This run uses the ASAP7 PDK with modified .lib files. The gates' delay, capacitance and power values were changed, so the results differ from those of the original ASAP7. The other PDK files (.lef, .gds, wire RC) are unchanged.

[src/rtl/regfile_access_arbiter.sv]
// Two-requester round-robin arbiter that sequences one register-file access
// at a time: IDLE selects and latches a command, ACCESS drives the file, RESP reports.
module regfile_access_arbiter #(
  parameter int unsigned           DATA_W     = 8,
  parameter int unsigned           ADDR_W     = 2,
  parameter logic [ADDR_W-1:0]     RA_ADDR    = 2'b11,
  parameter bit                    PROTECT_RA = 1'b1
) (
  input  logic              clk,
  input  logic              reset,
  input  logic              req0,
  input  logic              we0,
  input  logic [ADDR_W-1:0] addr0,
  input  logic [DATA_W-1:0] wdata0,
  output logic              gnt0,
  output logic              done0,
  output logic [DATA_W-1:0] rdata0,
  input  logic              req1,
  input  logic              we1,
  input  logic [ADDR_W-1:0] addr1,
  input  logic [DATA_W-1:0] wdata1,
  output logic              gnt1,
  output logic              done1,
  output logic [DATA_W-1:0] rdata1,
  output logic [ADDR_W-1:0] rf_addr,
  output logic [DATA_W-1:0] rf_wdata,
  output logic              rf_we,
  input  logic [DATA_W-1:0] rf_rdata,
  output logic              err1
);

  typedef enum logic [1:0] {IDLE, ACCESS, RESP} state_t;

  state_t              state, state_nxt;
  logic                last;
  logic                sel_vld, sel;
  logic                win_p0, we_p0;
  logic [ADDR_W-1:0]   addr_p0;
  logic [DATA_W-1:0]   wdata_p0;
  logic                blocked;

  // A write from the loader port to the return-address register is dropped.
  function automatic logic ra_blocked(input logic win, input logic we,
                                      input logic [ADDR_W-1:0] addr);
    return PROTECT_RA && win && we && (addr == RA_ADDR);
  endfunction

  assign blocked = ra_blocked(win_p0, we_p0, addr_p0);

  // On a tie the requester that was not served last wins.
  always_comb begin
    sel_vld = req0 | req1;
    sel     = 1'b0;
    if (req0 && req1) sel = ~last;
    else if (req1)    sel = 1'b1;
  end

  always_ff @(posedge clk) begin
    if (reset) begin
      state <= IDLE;
      last  <= 1'b1;
    end else begin
      state <= state_nxt;
      if (state == RESP) last <= win_p0;
    end
  end

  always_comb begin
    state_nxt = state;
    unique case (state)
      IDLE:    if (sel_vld) state_nxt = ACCESS;
      ACCESS:  state_nxt = RESP;
      RESP:    state_nxt = IDLE;
      default: state_nxt = IDLE;
    endcase
  end

  // Stage p0: command latched at selection; also drives rf_addr/rf_wdata
  // so they hold steady between accesses.
  always_ff @(posedge clk) begin
    if (reset) begin
      win_p0   <= 1'b0;
      we_p0    <= 1'b0;
      addr_p0  <= '0;
      wdata_p0 <= '0;
    end else if (state == IDLE && sel_vld) begin
      win_p0   <= sel;
      we_p0    <= sel ? we1    : we0;
      addr_p0  <= sel ? addr1  : addr0;
      wdata_p0 <= sel ? wdata1 : wdata0;
    end
  end

  // Result capture at the end of ACCESS; writes echo their data.
  always_ff @(posedge clk) begin
    if (reset) begin
      rdata0 <= '0;
      rdata1 <= '0;
    end else if (state == ACCESS) begin
      if (win_p0) rdata1 <= we_p0 ? wdata_p0 : rf_rdata;
      else        rdata0 <= we_p0 ? wdata_p0 : rf_rdata;
    end
  end

  assign rf_addr  = addr_p0;
  assign rf_wdata = wdata_p0;

  always_comb begin
    gnt0  = 1'b0;
    gnt1  = 1'b0;
    done0 = 1'b0;
    done1 = 1'b0;
    rf_we = 1'b0;
    err1  = 1'b0;
    unique case (state)
      ACCESS: begin
        gnt0  = ~win_p0;
        gnt1  = win_p0;
        rf_we = we_p0 & ~blocked;
      end
      RESP: begin
        done0 = ~win_p0;
        done1 = win_p0;
        err1  = blocked;
      end
      default: ;
    endcase
  end

endmodule

[config.mk]
export PLATFORM = asap7
export DESIGN_NAME = regfile_access_arbiter
export DESIGN_NICKNAME = d
export VERILOG_FILES = /design/src/rtl/regfile_access_arbiter.sv
export SDC_FILE = /design/constraint.sdc
export NUM_CORES = 1
export LEC_CHECK = 0
export ABC_AREA = 1
export BUFFER_PORTS_ARGS = -buffer_cell BUFx2_ASAP7_75t_R
export CAP_MARGIN = 20
export CORE_MARGIN = 1
export CORE_UTILIZATION = 57
export CORNER = TC
export CTS_CLUSTER_DIAMETER = 40
export DETAILED_ROUTE_END_ITERATION = 16
export GPL_ROUTABILITY_DRIVEN = 0
export MAX_ROUTING_LAYER = M5
export PLACE_DENSITY = 0.83
export SLEW_MARGIN = 20
export SYNTH_ARGS = -nofsm -noshare
export SYNTH_HDL_FRONTEND = slang
export SYNTH_SLANG_ARGS = --single-unit
export TC_NLDM_LIB_FILES = /design/modified/asap7sc7p5t_AO_RVT_TT_nldm_211120.lib /design/modified/asap7sc7p5t_INVBUF_RVT_TT_nldm_220122.lib /design/modified/asap7sc7p5t_OA_RVT_TT_nldm_211120.lib /design/modified/asap7sc7p5t_SIMPLE_RVT_TT_nldm_211120.lib /design/modified/asap7sc7p5t_SEQ_RVT_TT_nldm_220123.lib
[constraint.sdc]
# times in ps, capacitances in fF
create_clock -name clk -period 419 [get_ports clk]
set_clock_uncertainty 15 [all_clocks]
set_input_delay 104.75 -clock clk [delete_from_list [all_inputs] [get_ports clk]]
set_output_delay 104.75 -clock clk [all_outputs]
set_load 2 [all_outputs]
[asap7_excerpts/config.mk]
# Excerpt of asap7/config.mk
# A value set with ?= is a default, which the design's own settings replace.
export DONT_USE_CELLS          = *x1p*_ASAP7* *xp*_ASAP7*
export DONT_USE_CELLS          += SDF* ICG*
export MIN_ROUTING_LAYER       ?= M2
export MIN_CLK_ROUTING_LAYER   ?= M4
export MAX_ROUTING_LAYER       ?= M7
[asap7_excerpts/tech.lef]
# Excerpt of asap7/lef/asap7_tech_1x_201209.lef
LAYER M2
  TYPE ROUTING ;
  DIRECTION HORIZONTAL ;
  WIDTH 0.018 ;
  PITCH 0.045 0.036 ;
END M2
LAYER M3
  TYPE ROUTING ;
  DIRECTION VERTICAL ;
  PITCH 0.036 ;
  WIDTH 0.018 ;
END M3
LAYER M4
  TYPE ROUTING ;
  DIRECTION HORIZONTAL ;
  PITCH 0.048 ;
  WIDTH 0.024 ;
END M4
LAYER M5
  TYPE ROUTING ;
  DIRECTION VERTICAL ;
  PITCH 0.048 ;
  WIDTH 0.024 ;
END M5
LAYER M6
  TYPE ROUTING ;
  DIRECTION HORIZONTAL ;
  PITCH 0.064 ;
  WIDTH 0.032 ;
END M6
LAYER M7
  TYPE ROUTING ;
  DIRECTION VERTICAL ;
  PITCH 0.064 ;
  WIDTH 0.032 ;
  TYPE ROUTING ;
  DIRECTION VERTICAL ;
END M7
# Excerpt of asap7/lef/asap7sc7p5t_28_R_1x_220121a.lef
SITE asap7sc7p5t
  CLASS CORE ;
  SIZE 0.054 BY 0.270 ;
END asap7sc7p5t
[asap7_excerpts/setRC.tcl]
# Excerpt of asap7/setRC.tcl
# kohm/um and fF/um, for estimates until the routed wires are extracted.
set_layer_rc -layer M2 -resistance 4.62311E-02 -capacitance 1.84542E-01
set_layer_rc -layer M3 -resistance 3.63251E-02 -capacitance 1.53955E-01
set_layer_rc -layer M4 -resistance 2.03083E-02 -capacitance 1.89434E-01
set_layer_rc -layer M5 -resistance 1.93005E-02 -capacitance 1.71593E-01
set_layer_rc -layer M6 -resistance 1.18619E-02 -capacitance 1.76146E-01
set_layer_rc -layer M7 -resistance 1.25311E-02 -capacitance 1.47030E-01
set_wire_rc -signal -resistance 3.23151E-02 -capacitance 1.73323E-01
set_wire_rc -clock -resistance 5.13971E-02 -capacitance 1.44549E-01
[asap7_excerpts/modified/cells.lib]
/* modified .lib: these are not the original PDK's values */
/* Excerpt of the modified library that the flow read. It holds, for a selection of cell families,
   the type with the most instances after synthesis (run 1). Some cells of the worst setup path
   after layout (run 1) are included. Delay tables are given for some arcs of that path, cut to the
   rows and columns near its slews and loads. Further tables are examples, with their first few
   index points only. All files have the units and conditions of the first. Everything else is left
   out. */
/* /design/modified/asap7sc7p5t_AO_RVT_TT_nldm_211120.lib (modified) */
library (asap7sc7p5t_AO_RVT_TT_nldm_211120) {
  delay_model : table_lookup;
  capacitive_load_unit (1,ff);
  leakage_power_unit : "1pW";
  time_unit : "1ps";
  voltage_unit : "1V";
  nom_voltage : 0.7;
  lu_table_template (delay_template_7x7_x1) {
    variable_1 : input_net_transition;
    variable_2 : total_output_net_capacitance;
  }
  cell (AOI21x1_ASAP7_75t_R) {
    area : 0.11664;
    leakage_power () {
      value : 130.768;
    }
    pin (Y) {
      direction : output;
      function : "(!A1 * !B) + (!A2 * !B)";
      timing () {
        related_pin : "A1";
        timing_sense : negative_unate;
        timing_type : combinational;
        cell_rise (delay_template_7x7_x1) {
          index_1 ("5, 10, 20");
          index_2 ("0.36, 0.72, 1.44");
          values ( \
            "6.16799, 7.32148, 9.5379", \
            "7.10947, 8.25202, 10.4817", \
            "8.51422, 9.88965, 12.3674" \
          );
        }
      }
    }
    pin (A1) {
      direction : input;
      capacitance : 1.05689;
    }
    pin (A2) {
      direction : input;
      capacitance : 0.915125;
    }
    pin (B) {
      direction : input;
      capacitance : 1.07765;
    }
  }
}
/* /design/modified/asap7sc7p5t_INVBUF_RVT_TT_nldm_220122.lib (modified) */
library (asap7sc7p5t_INVBUF_RVT_TT_nldm_211120) {
  lu_table_template (delay_template_7x7_x1) {
    variable_1 : input_net_transition;
    variable_2 : total_output_net_capacitance;
  }
  cell (BUFx2_ASAP7_75t_R) {
    area : 0.0729;
    pin (Y) {
      direction : output;
      function : "A";
      timing () {
        related_pin : "A";
        timing_sense : positive_unate;
        timing_type : combinational;
        cell_rise (delay_template_7x7_x1) {
          index_1 ("20, 40");
          index_2 ("1.44, 2.88");
          values ( \
            "18.6545, 21.4326", \
            "23.2084, 26.0736" \
          );
        }
      }
    }
    pin (A) {
      direction : input;
      capacitance : 0.395366;
    }
  }
  cell (BUFx6f_ASAP7_75t_R) {
    area : 0.1458;
    leakage_power () {
      value : 687.577;
    }
    pin (Y) {
      direction : output;
      function : "A";
    }
    pin (A) {
      direction : input;
      capacitance : 0.890124;
    }
  }
  cell (CKINVDCx16_ASAP7_75t_R) {
    area : 0.4374;
    pin (Y) {
      direction : output;
      function : "!A";
      timing () {
        related_pin : "A";
        timing_sense : negative_unate;
        timing_type : combinational;
        cell_rise (delay_template_7x7_x1) {
          index_1 ("40, 80");
          index_2 ("11.52, 23.04");
          values ( \
            "16.8438, 22.3617", \
            "22.394, 29.8834" \
          );
        }
      }
    }
    pin (A) {
      direction : input;
      capacitance : 6.58289;
    }
  }
  cell (INVx1_ASAP7_75t_R) {
    area : 0.04374;
    leakage_power () {
      value : 74.6918;
    }
    pin (Y) {
      direction : output;
      function : "!A";
    }
    pin (A) {
      direction : input;
      capacitance : 0.42775;
    }
  }
  cell (INVx2_ASAP7_75t_R) {
    area : 0.05832;
    pin (Y) {
      direction : output;
      function : "!A";
      timing () {
        related_pin : "A";
        timing_sense : negative_unate;
        timing_type : combinational;
        cell_fall (delay_template_7x7_x1) {
          index_1 ("20, 40");
          index_2 ("1.44, 2.88");
          values ( \
            "9.97889, 13.4965", \
            "13.1038, 17.9657" \
          );
        }
      }
    }
    pin (A) {
      direction : input;
      capacitance : 0.823039;
    }
  }
}
/* /design/modified/asap7sc7p5t_OA_RVT_TT_nldm_211120.lib (modified) */
library (asap7sc7p5t_OA_RVT_TT_nldm_211120) {
  lu_table_template (delay_template_7x7_x1) {
    variable_1 : input_net_transition;
    variable_2 : total_output_net_capacitance;
  }
  power_lut_template (power_template_7x7_x1) {
    variable_1 : input_transition_time;
    variable_2 : total_output_net_capacitance;
  }
  cell (OAI21x1_ASAP7_75t_R) {
    area : 0.11664;
    leakage_power () {
      value : 141.486;
    }
    pin (Y) {
      direction : output;
      function : "(!A1 * !A2) + (!B)";
      timing () {
        related_pin : "A1";
        timing_sense : negative_unate;
        timing_type : combinational;
        cell_rise (delay_template_7x7_x1) {
          index_1 ("5, 10");
          index_2 ("0.72, 1.44, 2.88");
          values ( \
            "6.19896, 7.90884, 11.3023", \
            "7.10916, 8.8362, 12.2511" \
          );
        }
      }
      internal_power () {
        related_pin : "B";
        when : "(!A1 * A2)";
        rise_power (power_template_7x7_x1) {
          index_1 ("5, 10, 20");
          index_2 ("0.72, 1.44");
          values ( \
            "0.255012, 0.257751", \
            "0.247584, 0.252545", \
            "0.244356, 0.245806" \
          );
        }
      }
    }
    pin (A1) {
      direction : input;
      capacitance : 0.978912;
    }
    pin (A2) {
      direction : input;
      capacitance : 0.838197;
    }
    pin (B) {
      direction : input;
      capacitance : 1.10061;
    }
  }
}
/* /design/modified/asap7sc7p5t_SIMPLE_RVT_TT_nldm_211120.lib (modified) */
library (asap7sc7p5t_SIMPLE_RVT_TT_nldm_211120) {
  lu_table_template (delay_template_7x7_x1) {
    variable_1 : input_net_transition;
    variable_2 : total_output_net_capacitance;
  }
  power_lut_template (power_template_7x7_x1) {
    variable_1 : input_transition_time;
    variable_2 : total_output_net_capacitance;
  }
  cell (AND2x2_ASAP7_75t_R) {
    area : 0.08748;
    leakage_power () {
      value : 161.769;
    }
    pin (Y) {
      direction : output;
      function : "(A * B)";
      timing () {
        related_pin : "A";
        timing_sense : positive_unate;
        timing_type : combinational;
        cell_rise (delay_template_7x7_x1) {
          index_1 ("5, 10");
          index_2 ("1.44, 2.88, 5.76");
          values ( \
            "17.0708, 20.2186, 25.6877", \
            "18.1349, 21.2732, 26.7634" \
          );
        }
      }
    }
    pin (A) {
      direction : input;
      capacitance : 0.420494;
    }
    pin (B) {
      direction : input;
      capacitance : 0.4579;
    }
  }
  cell (NAND2x1_ASAP7_75t_R) {
    area : 0.08748;
    leakage_power () {
      value : 90.3231;
    }
    pin (Y) {
      direction : output;
      function : "(!A) + (!B)";
      timing () {
        related_pin : "A";
        timing_sense : negative_unate;
        timing_type : combinational;
        cell_rise (delay_template_7x7_x1) {
          index_1 ("5, 10");
          index_2 ("0.72, 1.44");
          values ( \
            "9.44316, 12.1406", \
            "11.0042, 13.7901" \
          );
        }
      }
    }
    pin (A) {
      direction : input;
      capacitance : 0.990183;
    }
    pin (B) {
      direction : input;
      capacitance : 0.990331;
    }
  }
  cell (NOR2x2_ASAP7_75t_R) {
    area : 0.1458;
    leakage_power () {
      value : 288.862;
    }
    pin (Y) {
      direction : output;
      function : "(!A * !B)";
      timing () {
        related_pin : "A";
        timing_sense : negative_unate;
        timing_type : combinational;
        cell_rise (delay_template_7x7_x1) {
          index_1 ("5, 10, 20");
          index_2 ("1.44, 2.88, 5.76");
          values ( \
            "6.9743, 9.11332, 13.3218", \
            "8.08961, 10.2425, 14.472", \
            "9.84888, 12.2535, 16.5149" \
          );
        }
      }
      internal_power () {
        related_pin : "B";
        rise_power (power_template_7x7_x1) {
          index_1 ("5, 10, 20");
          index_2 ("1.44, 2.88");
          values ( \
            "0.40955, 0.41499", \
            "0.399795, 0.409403", \
            "0.389064, 0.396464" \
          );
        }
      }
    }
    pin (A) {
      direction : input;
      capacitance : 1.75702;
    }
    pin (B) {
      direction : input;
      capacitance : 1.86626;
    }
  }
  cell (OR3x1_ASAP7_75t_R) {
    area : 0.08748;
    leakage_power () {
      value : 142.253;
    }
    pin (Y) {
      direction : output;
      function : "(A) + (B) + (C)";
      timing () {
        related_pin : "A";
        timing_sense : positive_unate;
        timing_type : combinational;
        cell_fall (delay_template_7x7_x1) {
          index_1 ("10, 20, 40");
          index_2 ("11.52, 23.04");
          values ( \
            "38.1168, 59.8438", \
            "39.7961, 61.516", \
            "43.0565, 64.7825" \
          );
        }
      }
    }
    pin (A) {
      direction : input;
      capacitance : 0.615169;
    }
    pin (B) {
      direction : input;
      capacitance : 0.575184;
    }
    pin (C) {
      direction : input;
      capacitance : 0.575482;
    }
  }
}
/* /design/modified/asap7sc7p5t_SEQ_RVT_TT_nldm_220123.lib (modified) */
library (asap7sc7p5t_SEQ_RVT_TT_nldm_220123) {
  lu_table_template (delay_template_7x7) {
    variable_1 : input_net_transition;
    variable_2 : total_output_net_capacitance;
  }
  power_lut_template (passive_power_template_7x1) {
    variable_1 : input_transition_time;
  }
  cell (DFFHQNx1_ASAP7_75t_R) {
    area : 0.2916;
    leakage_power () {
      value : 443.392;
    }
    pin (QN) {
      direction : output;
      function : "IQN";
      timing () {
        related_pin : "CLK";
        timing_sense : non_unate;
        timing_type : rising_edge;
        cell_rise (delay_template_7x7) {
          index_1 ("10, 20, 40, 80");
          index_2 ("2.88, 5.76, 11.52");
          values ( \
            "37.471, 45.5875, 60.0047", \
            "39.4588, 47.576, 61.9931", \
            "42.7581, 50.8727, 65.2981", \
            "47.2922, 55.4095, 69.8316" \
          );
        }
      }
    }
    pin (CLK) {
      direction : input;
      capacitance : 0.384536;
      internal_power () {
        when : "(!D * !QN)";
        fall_power (passive_power_template_7x1) {
          index_1 ("5, 10");
          values ( \
            "0.372994, 0.370763" \
          );
        }
      }
    }
    pin (D) {
      direction : input;
      capacitance : 0.452646;
    }
    ff (IQN,IQNN) {
      clocked_on : "CLK";
      next_state : "!D";
    }
  }
}
# results with the modified .lib
**Word-level counts from Yosys, hierarchy flattened**

Index checks and enable logic that the tools add are counted.

- $add $sub $neg: 0
- Reductions and logical operators: 7
- Div/mod/pow operators: 0
- $lt $le $gt $ge: 0
- Multipliers: 0
- Mux-type cells: 14
- Bitwise operators: 5
- Shift-type cells: 0
- Eq/ne operators: 4

Operator list:

| kind | count |
|---|---|
| 8-bit two-way mux | 2 |
| 1-bit two-way mux | 9 |
| 2-bit == test, second input constant | 2 |
| 1-bit logical AND | 4 |
| 2-bit two-way mux | 2 |
| 2-bit case mux with 2 select lines | 1 |
| 2-bit AND reduction | 2 |
| 1-bit inverter | 3 |
| 2-bit by 1-bit == test with 1-bit output, second input constant | 1 |
| 2-bit logical NOT | 1 |
| 2-bit inequality test, second input constant | 1 |
| 1-bit bitwise AND | 1 |
| 1-bit OR | 1 |

- Register bits: 31
- Memory bits (writable): 0
- Bits in read-only memories: 0
- Output and inout bits: 32
- Bits in latches: 0
- Logic and storage cells: 38
- Bits of input ports: 34
- Memories: 0

**Longest topological paths before layout**

Gate-level depths: netlist (run 1).

- Depth after elaboration: 5
- Gate-level depth with buffers: 6
- Mapped depth without buffers: 5

**Worst setup path after synthesis (run 1)**

Ideal clock, no wire load.

- Path kind: register to output
- Start point: register win_p0
- End point: output port gnt0
- Buffers on the path: 1
- Slack: 200.5 ps
- Cell stages (with the launch flop): 5
- Data required time: 299.2 ps
- Arrival time: 98.8 ps
- Cells stage by stage: DFFHQNx1 -> INVx2 -> OR3x1 -> BUFx12f -> CKINVDCx16

- Cells in the longest elaborated chain, start to end: 2

RTL lines:

| element | line | text |
|---|---|---|
| start, declared | 37 | `logic win_p0, we_p0;` |
| start signal, assigned | 87 | `win_p0 <= sel;` |
| 1-bit inverter | 117 | `gnt0 = ~win_p0;` |
| 1-bit two-way mux | 115 | `unique case (state)` |
| end, declared | 15 | `output logic gnt0,` |

Every way passes these cells.

**Worst setup path after layout (run 1)**

Ends and elaborated chain as after synthesis.

**Use of the excerpt's cells after synthesis (run 1)**

Instances and area:

| library cell | count | area (µm²) |
|---|---|---|
| OAI21x1 | 38 | 4.432 |
| NOR2x2 | 33 | 4.811 |
| DFFHQNx1 | 31 | 9.040 |
| NAND2x1 | 21 | 1.837 |
| INVx1 | 21 | 0.919 |
| INVx2 | 20 | 1.166 |
| AOI21x1 | 13 | 1.516 |
| BUFx6f | 5 | 0.729 |
| OR3x1 | 4 | 0.350 |
| CKINVDCx16 | 2 | 0.875 |
| BUFx2 | 2 | 0.146 |
| AND2x2 | 1 | 0.087 |
| types not in the excerpt (7) | 36 | 3.572 |
| total | 227 | 29.481 |

**Cell delays on the worst setup path of the routed design (run 1)**

With extracted wires. A load is pins plus wire; the timer also models wire resistance, so a delay can differ from the table's value at that load.

- Path kind: register to output
- Clock arrival at the launching flip-flop: 38.2 ps

Arc by arc:

| library cell | pins | edges | wire delay to the input (ps) | input slew (ps) | load capacitance (fF) | arc delay (ps) | arrival at the output (ps) |
|---|---|---|---|---|---|---|---|
| DFFHQNx1 | CLK -> QN | rise -> rise | 0.0 | 22.7 | 3.51 | 41.6 | 79.8 |
| INVx2 | A -> Y | rise -> fall | 0.1 | 26.3 | 2.77 | 14.5 | 94.5 |
| OR3x1 | A -> Y | fall -> fall | 0.2 | 16.2 | 14.20 | 43.2 | 137.9 |
| CKINVDCx16 | A -> Y | fall -> rise | 1.6 | 62.8 | 16.12 | 22.2 | 161.7 |
| BUFx2 | A -> Y | rise -> rise | 1.4 | 27.2 | 2.27 | 21.8 | 184.9 |

- Arrival time: 185.1 ps
- Data required time: 299.2 ps
- Slack: 114.1 ps

# results with the modified .lib
==> impl_metrics.tcl, run 1 <==
set metrics [dict create \
    routed_via_density 5.28 \
    hold_viol 0 \
    wl_per_cell_um 1.29 \
    rr_endpoint "rdata0[0]" \
    drv_cap 0 \
    area_growth_pct 17.0 \
    synthesis.area_sq_um 29.5 \
    final_area_sq_um 34.5 \
    dr.first_iter.drc_count 6 \
    period_share_pct 72.8 \
    placed_area_sq_um 33.9 \
    port_buffers 65 \
    outcome "complete, no violations" \
    start_util_pct 58.9 \
    hold_class "reg -> reg" \
    vdd_drop_max_uv 1110 \
    dieArea_sq_um 84.5 \
    crit_arrival_ps 185 \
    synth-seq-cells 31 \
    vias 1784 \
    path_clk_slew_ps 23 \
    synthTopCellsByCount "38 x OAI21x1, 33 x NOR2x2, 31 x DFFHQNx1, 27 x NOR2x1" \
    fmax_mhz 3280 \
    slowest_delay_ps 43 \
    synth.area.top_cells "DFFHQNx1 31%, NOR2x2 16%, OAI21x1 15%" \
    cts_sinks 31 \
    crit_slowest_cell "OR3x1" \
    rsz0062_at_grt "false" \
    post_route_cells_drive_above_1_share_pct 45.8 \
    yosysTopAreaCell "DFFHQNx1" \
    r2r_cells 5 \
    avgSynthCellArea_sq_um 0.130 \
    r2r_setup_slack_ps 254 \
    cp-startpoint "win_p0" \
    critPathLaunchType "flip-flop" \
    holdPathStages 3 \
    root_buffer "BUFx2" \
    r2r_start "win_p0" \
    postCtsSetupBuffers 0 \
    hpwlAfterDp_um 375 \
    final_nets 320 \
    powerDensity_mw_per_mm2 5060 \
    cts.hold.buffers_added 0 \
    ant_nets 0 \
    cts.repair.resized 0 \
    crit_fanout 9 \
    path_cells "INVx2 > OR3x1 > CKINVDCx16 > BUFx2" \
    design.core.area_sq_um 50.0 \
    async_reset_ff_share_pct 0 \
    slew_violations 0 \
    hold_end "rdata0[2]" \
    synth_fp_nets 261 \
    synth_ff_type "DFFHQNx1" \
    tightest_slew_ps 175 \
    yosys.area.top_type_share_pct 30.7 \
    synth_cell_types 19 \
    num_io_pins 66 \
    seq_area_frac_synth_pct 30.7 \
    grt_overflow_total 0 \
    synth_cells 227 \
    cts_tree "done" \
    finalCriticalPeriod_ps 305 \
    critical_path.top_delay_family "buffers and inverters" \
    p_leak_nw 44.7 \
    yosysMostFrequentCell "OAI21x1" \
    wl_m4_um 30 \
    fp.dieW_um 9.19 \
    worstPathRequired_ps 299 \
    n_antenna_cell 0 \
    wl_m3_um 195 \
    grt_pass1_wl_um 765 \
    route.detailed.drc 0 \
    crit_path_end_kind "output pin" \
    dr.pass1.iters 2 \
    row_count 26 \
    clk_latency_ps 38 \
    crit_type "reg -> out" \
    grt_pass1_vias 1786 \
    finalSetupViolCount 0 \
    numCtsBuffers 5 \
    worstHoldStart "rdata0[2]" \
    finalSetupTns_ps 0 \
    drt_wl_total_um 435 \
    yosys_warnings 1 \
    die_y_um 9.19 \
    grt_max_degree 30 \
    critical_path_buf_inv_count 3 \
    grt_use_total_pct 9.20 \
    wirelength_m2_um 185 \
    clk_path_buf_depth 2 \
    h-tree-depth 2 \
    relSlewSlack_pct 45.4 \
]
how the worst max path moves through the flow:
stage / end / slack (ps) / cells after the start
2_1_floorplan: gnt0 / 200 / 4
3_3_place_gp: rf_we / 158 / 3
3_5_place_dp: gnt0 / 156 / 4
4_1_cts: gnt0 / 112 / 4
5_1_grt: gnt0 / 104 / 4
6_report: gnt0 / 114 / 4
power breakdown:
group          internal, mW  switching [mW]  leakage [nW]
clock network        0.0117          0.0250         0.914
registers            0.0643         0.00640          13.4
logic                0.0220          0.0450          30.4
worst register-to-register path, stage by stage, from the launching register on:
cell        delay (ps)
DFFHQNx1            42
INVx2               15
OR3x1               43
CKINVDCx16          24
NOR2x2              12
NOR2x2               6
flip-flops by register name, indices dropped and copies added, names as in the netlist:
register	count
state	2
rf_wdata	8
we_p0	1
rdata1	8
rf_addr	2
last	1
rdata0	8
win_p0	1
cell type report:
class	count	area [sq um]
Timing Repair Buffer	65	4.74
Inverter	44	3.03
Tap cell	52	1.52
Fill cell	315	15.6
Multi-Input combinational cell	139	15.6
Clock inverter	1	0.0729
Clock buffer	6	0.481
Sequential cell	31	9.04
metal layers:
layer  global-route usage [%]  share of wire [%]  vias up
M1                          -                  -      797
M2                       15.5                 43      869
M3                       13.0                 45       87
M4                       3.11                6.9       31
M5                       3.00                5.5        0
M6                          -                  0        0
M7                          -                  0        -
through the flow:
step / hold slack [ps] / util (%) / power [mW] / instances / setup WS, ps
after global routing: 27.4 / 68.9 / 0.183 / 338 / 104
after global placement: 26.1 / 67.8 / 0.140 / 331 / 158
after CTS: 26.3 / 68.9 / 0.176 / 338 / 112
final: 26.0 / 68.9 / 0.174 / 338 / 114
after floorplan: 27.9 / - / 0.131 / 227 / 200
after detailed placement: 26.5 / 67.8 / 0.141 / 331 / 156
layout by cell type (no fill, tap or decap), types with 2 or more instances in the layout:
cell and count:
BUFx2 70, CKINVDCx16 2, DFFHQNx1 31, NOR2x1 27, OR3x1 4, INVx1 21
OAI21x1 38, NAND2x1 21, INVx2 20, INVx3 2, AOI21x1 13, NOR2x2 33
logic make-up after synthesis:
logic type	synth area share, %
and+or+nand+nor	32.3
DFF	30.7
buffers and inverters	16.4
AOI/OAI and AO/OA	20.6
Note: power is estimated with default switching activity, not from simulation.
==> inputs of run 2 (changes only) <==
--- a/config.mk
+++ b/config.mk
@@ -5,17 +5,17 @@
 export SDC_FILE = /design/constraint.sdc
 export NUM_CORES = 1
 export LEC_CHECK = 0
-export ABC_AREA = 1
+export ABC_AREA = 0
 export BUFFER_PORTS_ARGS = -buffer_cell BUFx2_ASAP7_75t_R
 export CAP_MARGIN = 20
 export CORE_MARGIN = 1
-export CORE_UTILIZATION = 57
+export CORE_UTILIZATION = 51
 export CORNER = TC
 export CTS_CLUSTER_DIAMETER = 40
 export DETAILED_ROUTE_END_ITERATION = 16
 export GPL_ROUTABILITY_DRIVEN = 0
 export MAX_ROUTING_LAYER = M5
-export PLACE_DENSITY = 0.83
+export PLACE_DENSITY = 0.77
 export SLEW_MARGIN = 20
 export SYNTH_ARGS = -nofsm -noshare
 export SYNTH_HDL_FRONTEND = slang
==> constraint.sdc (replaced) <==
# times in ps, capacitances in fF
create_clock -name clk -period 303 [get_ports clk]
set_clock_uncertainty 15 [all_clocks]
set_input_delay 75.75 -clock clk [delete_from_list [all_inputs] [get_ports clk]]
set_output_delay 75.75 -clock clk [all_outputs]
set_load 2 [all_outputs]
# results with the modified .lib
==> impl_metrics.tcl, run 2 <==
set metrics [dict create \
    dieArea_sq_um 81.4 \
    num_io_pins 66 \
    yosysTopAreaCell "DFFHQNx1" \
    numCtsBuffers 5 \
    holdPathStages 1 \
    path_cells "INVx1 > OR3x1 > INVx4 > BUFx2" \
    grt_use_total_pct 9.83 \
    cts.repair.resized 0 \
    period_share_pct 95.0 \
    drt_wl_total_um 459 \
    seq_area_frac_synth_pct 36.0 \
    cts_tree "done" \
    synth_fa_ha_area_share_pct 0 \
    crit_cells 4 \
    synth_fp_nets 236 \
    fmax_mhz 3480 \
    async_reset_ff_share_pct 0 \
    fp.dieW_um 9.02 \
    start_util_pct 53.5 \
    h-tree-depth 2 \
    yosys_warnings 1 \
    rsz0062_at_grt "false" \
    route.detailed.drc 0 \
    routed_via_density 5.83 \
    synth.area.top_cells "DFFHQNx1 36%, AOI211x1 11%, NAND2x1 7.7%" \
    n_antenna_cell 0 \
    yosysMostFrequentCell "INVx1" \
    wl_m4_um 42 \
    outcome "complete, no violations" \
    r2r_cells 5 \
    root_buffer "BUFx2" \
    hold_class "reg -> reg" \
    p_switching_mw 0.0818 \
    clk_path_buf_depth 2 \
    p_seq_share_pct 45.5 \
    clk_latency_ps 38 \
    avgSynthCellArea_sq_um 0.124 \
    ant_nets 0 \
    area_growth_pct 16.6 \
    crit_path_end_kind "output pin" \
    finalCriticalPeriod_ps 288 \
    design.core.area_sq_um 47.0 \
    fin_cells 300 \
    hold_viol 0 \
    dr.first_iter.drc_count 18 \
    worstPathRequired_ps 212 \
    vias 1748 \
    tightest_slew_ps 83.6 \
    critical_path.top_delay_family "buffers and inverters" \
    slowest_delay_ps 47 \
    synth-seq-cells 31 \
    post_route_cells_drive_above_1_share_pct 44.0 \
    synth_compound_area_share_pct 21.8 \
    row_count 25 \
    synth_cells 202 \
    dp_cells 292 \
    postCtsSetupBuffers 0 \
    cellInternalPower_mw 0.136 \
    yosys.area.top_type_share_pct 36.0 \
    final_nets 283 \
    swShare_pct 37.6 \
    powerDensity_mw_per_mm2 7430 \
    crit_type "reg -> out" \
    p_leak_nw 36.3 \
    grt_overflow_total 0 \
    pwr-share-clk_pct 25.6 \
    layout.cells.most_common "BUFx2" \
    grt_pass1_vias 1751 \
    crit_slowest_cell "DFFHQNx1" \
    cts.hold.buffers_added 0 \
    grt_max_degree 26 \
    synthesis.area_sq_um 25.1 \
    wirelength_m2_um 189 \
    synth-simple-area-share_pct 24.7 \
    most-common-layout-cells "70 x BUFx2, 32 x INVx1, 31 x DFFHQNx1" \
    cts_sinks 31 \
    finalSetupTns_ps 0 \
    path_clk_slew_ps 22 \
    synthTopCellsByCount "32 x INVx1, 31 x DFFHQNx1, 22 x NAND2x1, 16 x AOI211x1, 13 x BUFx2" \
    crit_fanout 11 \
    synth_comb_area_leader "simple AND/OR/NAND/NOR gates" \
    slew_violations 0 \
    vdd_drop_max_uv 1530 \
    drv_cap 0 \
    nFillCells 280 \
    finalSetupViolCount 0 \
    grt_pass1_wl_um 763 \
    hpwlAfterDp_um 368 \
    crit_arrival_ps 197 \
    critPathLaunchType "flip-flop" \
    wl_m3_um 199 \
    port_buffers 65 \
    wl_per_cell_um 1.53 \
    synthXorXnorAreaFrac_pct 0 \
    relSlewSlack_pct 73.9 \
    die_y_um 9.02 \
    critical_path_buf_inv_count 3 \
    synth_cell_types 23 \
    power_frac_comb_pct 28.9 \
    dr.pass1.iters 2 \
    synth_ff_type "DFFHQNx1" \
]
-- run 2: cell count changes after synthesis, sizes merged, moves of 11 or more --
cell / previous run / this run
NOR2: 60 / 2
OAI21: 38 / 1
AOI211: 0 / 16
AOI21: 13 / 0
BUF: 13 / 26
AO21: 0 / 12
AND3: 0 / 11
OA211: 1 / 12
-- run 2: through the flow --
step | worst slack [ps] | hold slack (ps) | power [mW] | cell area (sq um) | util [%]
floorplan | 103 | 18.6 | 0.158 | 25.1 | -
global placement | 61.2 | 19.7 | 0.165 | 28.6 | 60.8
CTS | 16.2 | 19.8 | 0.219 | 29.3 | 62.3
global route | 5.26 | 20.9 | 0.228 | 29.3 | 62.3
finish | 15.2 | 19.7 | 0.218 | 29.3 | 62.3
detailed placement | 58.3 | 20.1 | 0.165 | 28.6 | 60.8
-- run 2: cells by family (layout without fill, tap and decap cells) --
family          count (synthesis)  in the layout
compound gates                 42             42
buf+inv                        61            109
flops                          31             31
simple gates                   68             68
-- run 2: cell type report --
| cell class | count | area (sq um) | share of cell area, % |
|---|---|---|---|
| inverter | 35 | 1.60 | 5.47 |
| multi-input combinational | 110 | 11.7 | 39.9 |
| clock inverter | 1 | 0.102 | 0.348 |
| sequential | 31 | 9.04 | 30.8 |
| tap | 50 | 1.46 | 4.98 |
| clock buffer | 7 | 0.598 | 2.04 |
| timing repair buffer | 66 | 4.83 | 16.5 |
-- run 2: power by group through the flow --
| stage | Combinational, mW | Sequential, mW | Clock, mW |
|---|---|---|---|
| final | 0.0628 | 0.0991 | 0.0557 |
| after global routing | 0.0671 | 0.100 | 0.0606 |
| after CTS | 0.0634 | 0.0993 | 0.0567 |
| after detailed placement | 0.0631 | 0.102 | 0 |
| after global placement | 0.0628 | 0.102 | 0 |
| after floorplan | 0.0595 | 0.0986 | 0 |
-- run 2: path summary, 6_finish.rpt --
kind	start	slack, ps	end
setup / recovery	state[1]	15	gnt0
setup reg to reg	state[1]	112	rdata0[6]
hold / removal	rdata1[5]	20	rdata1[5]
hold reg to reg	rdata1[5]	20	rdata1[5]
-- run 2: metal layers --
layer | track usage [%] | up-vias | part of all wire [%]
M7 | - | - | 0
M6 | - | 0 | 0
M5 | 3.16 | 0 | 5.9
M4 | 3.49 | 33 | 9.2
M3 | 14.0 | 93 | 43
M2 | 16.4 | 872 | 41
M1 | - | 750 | -
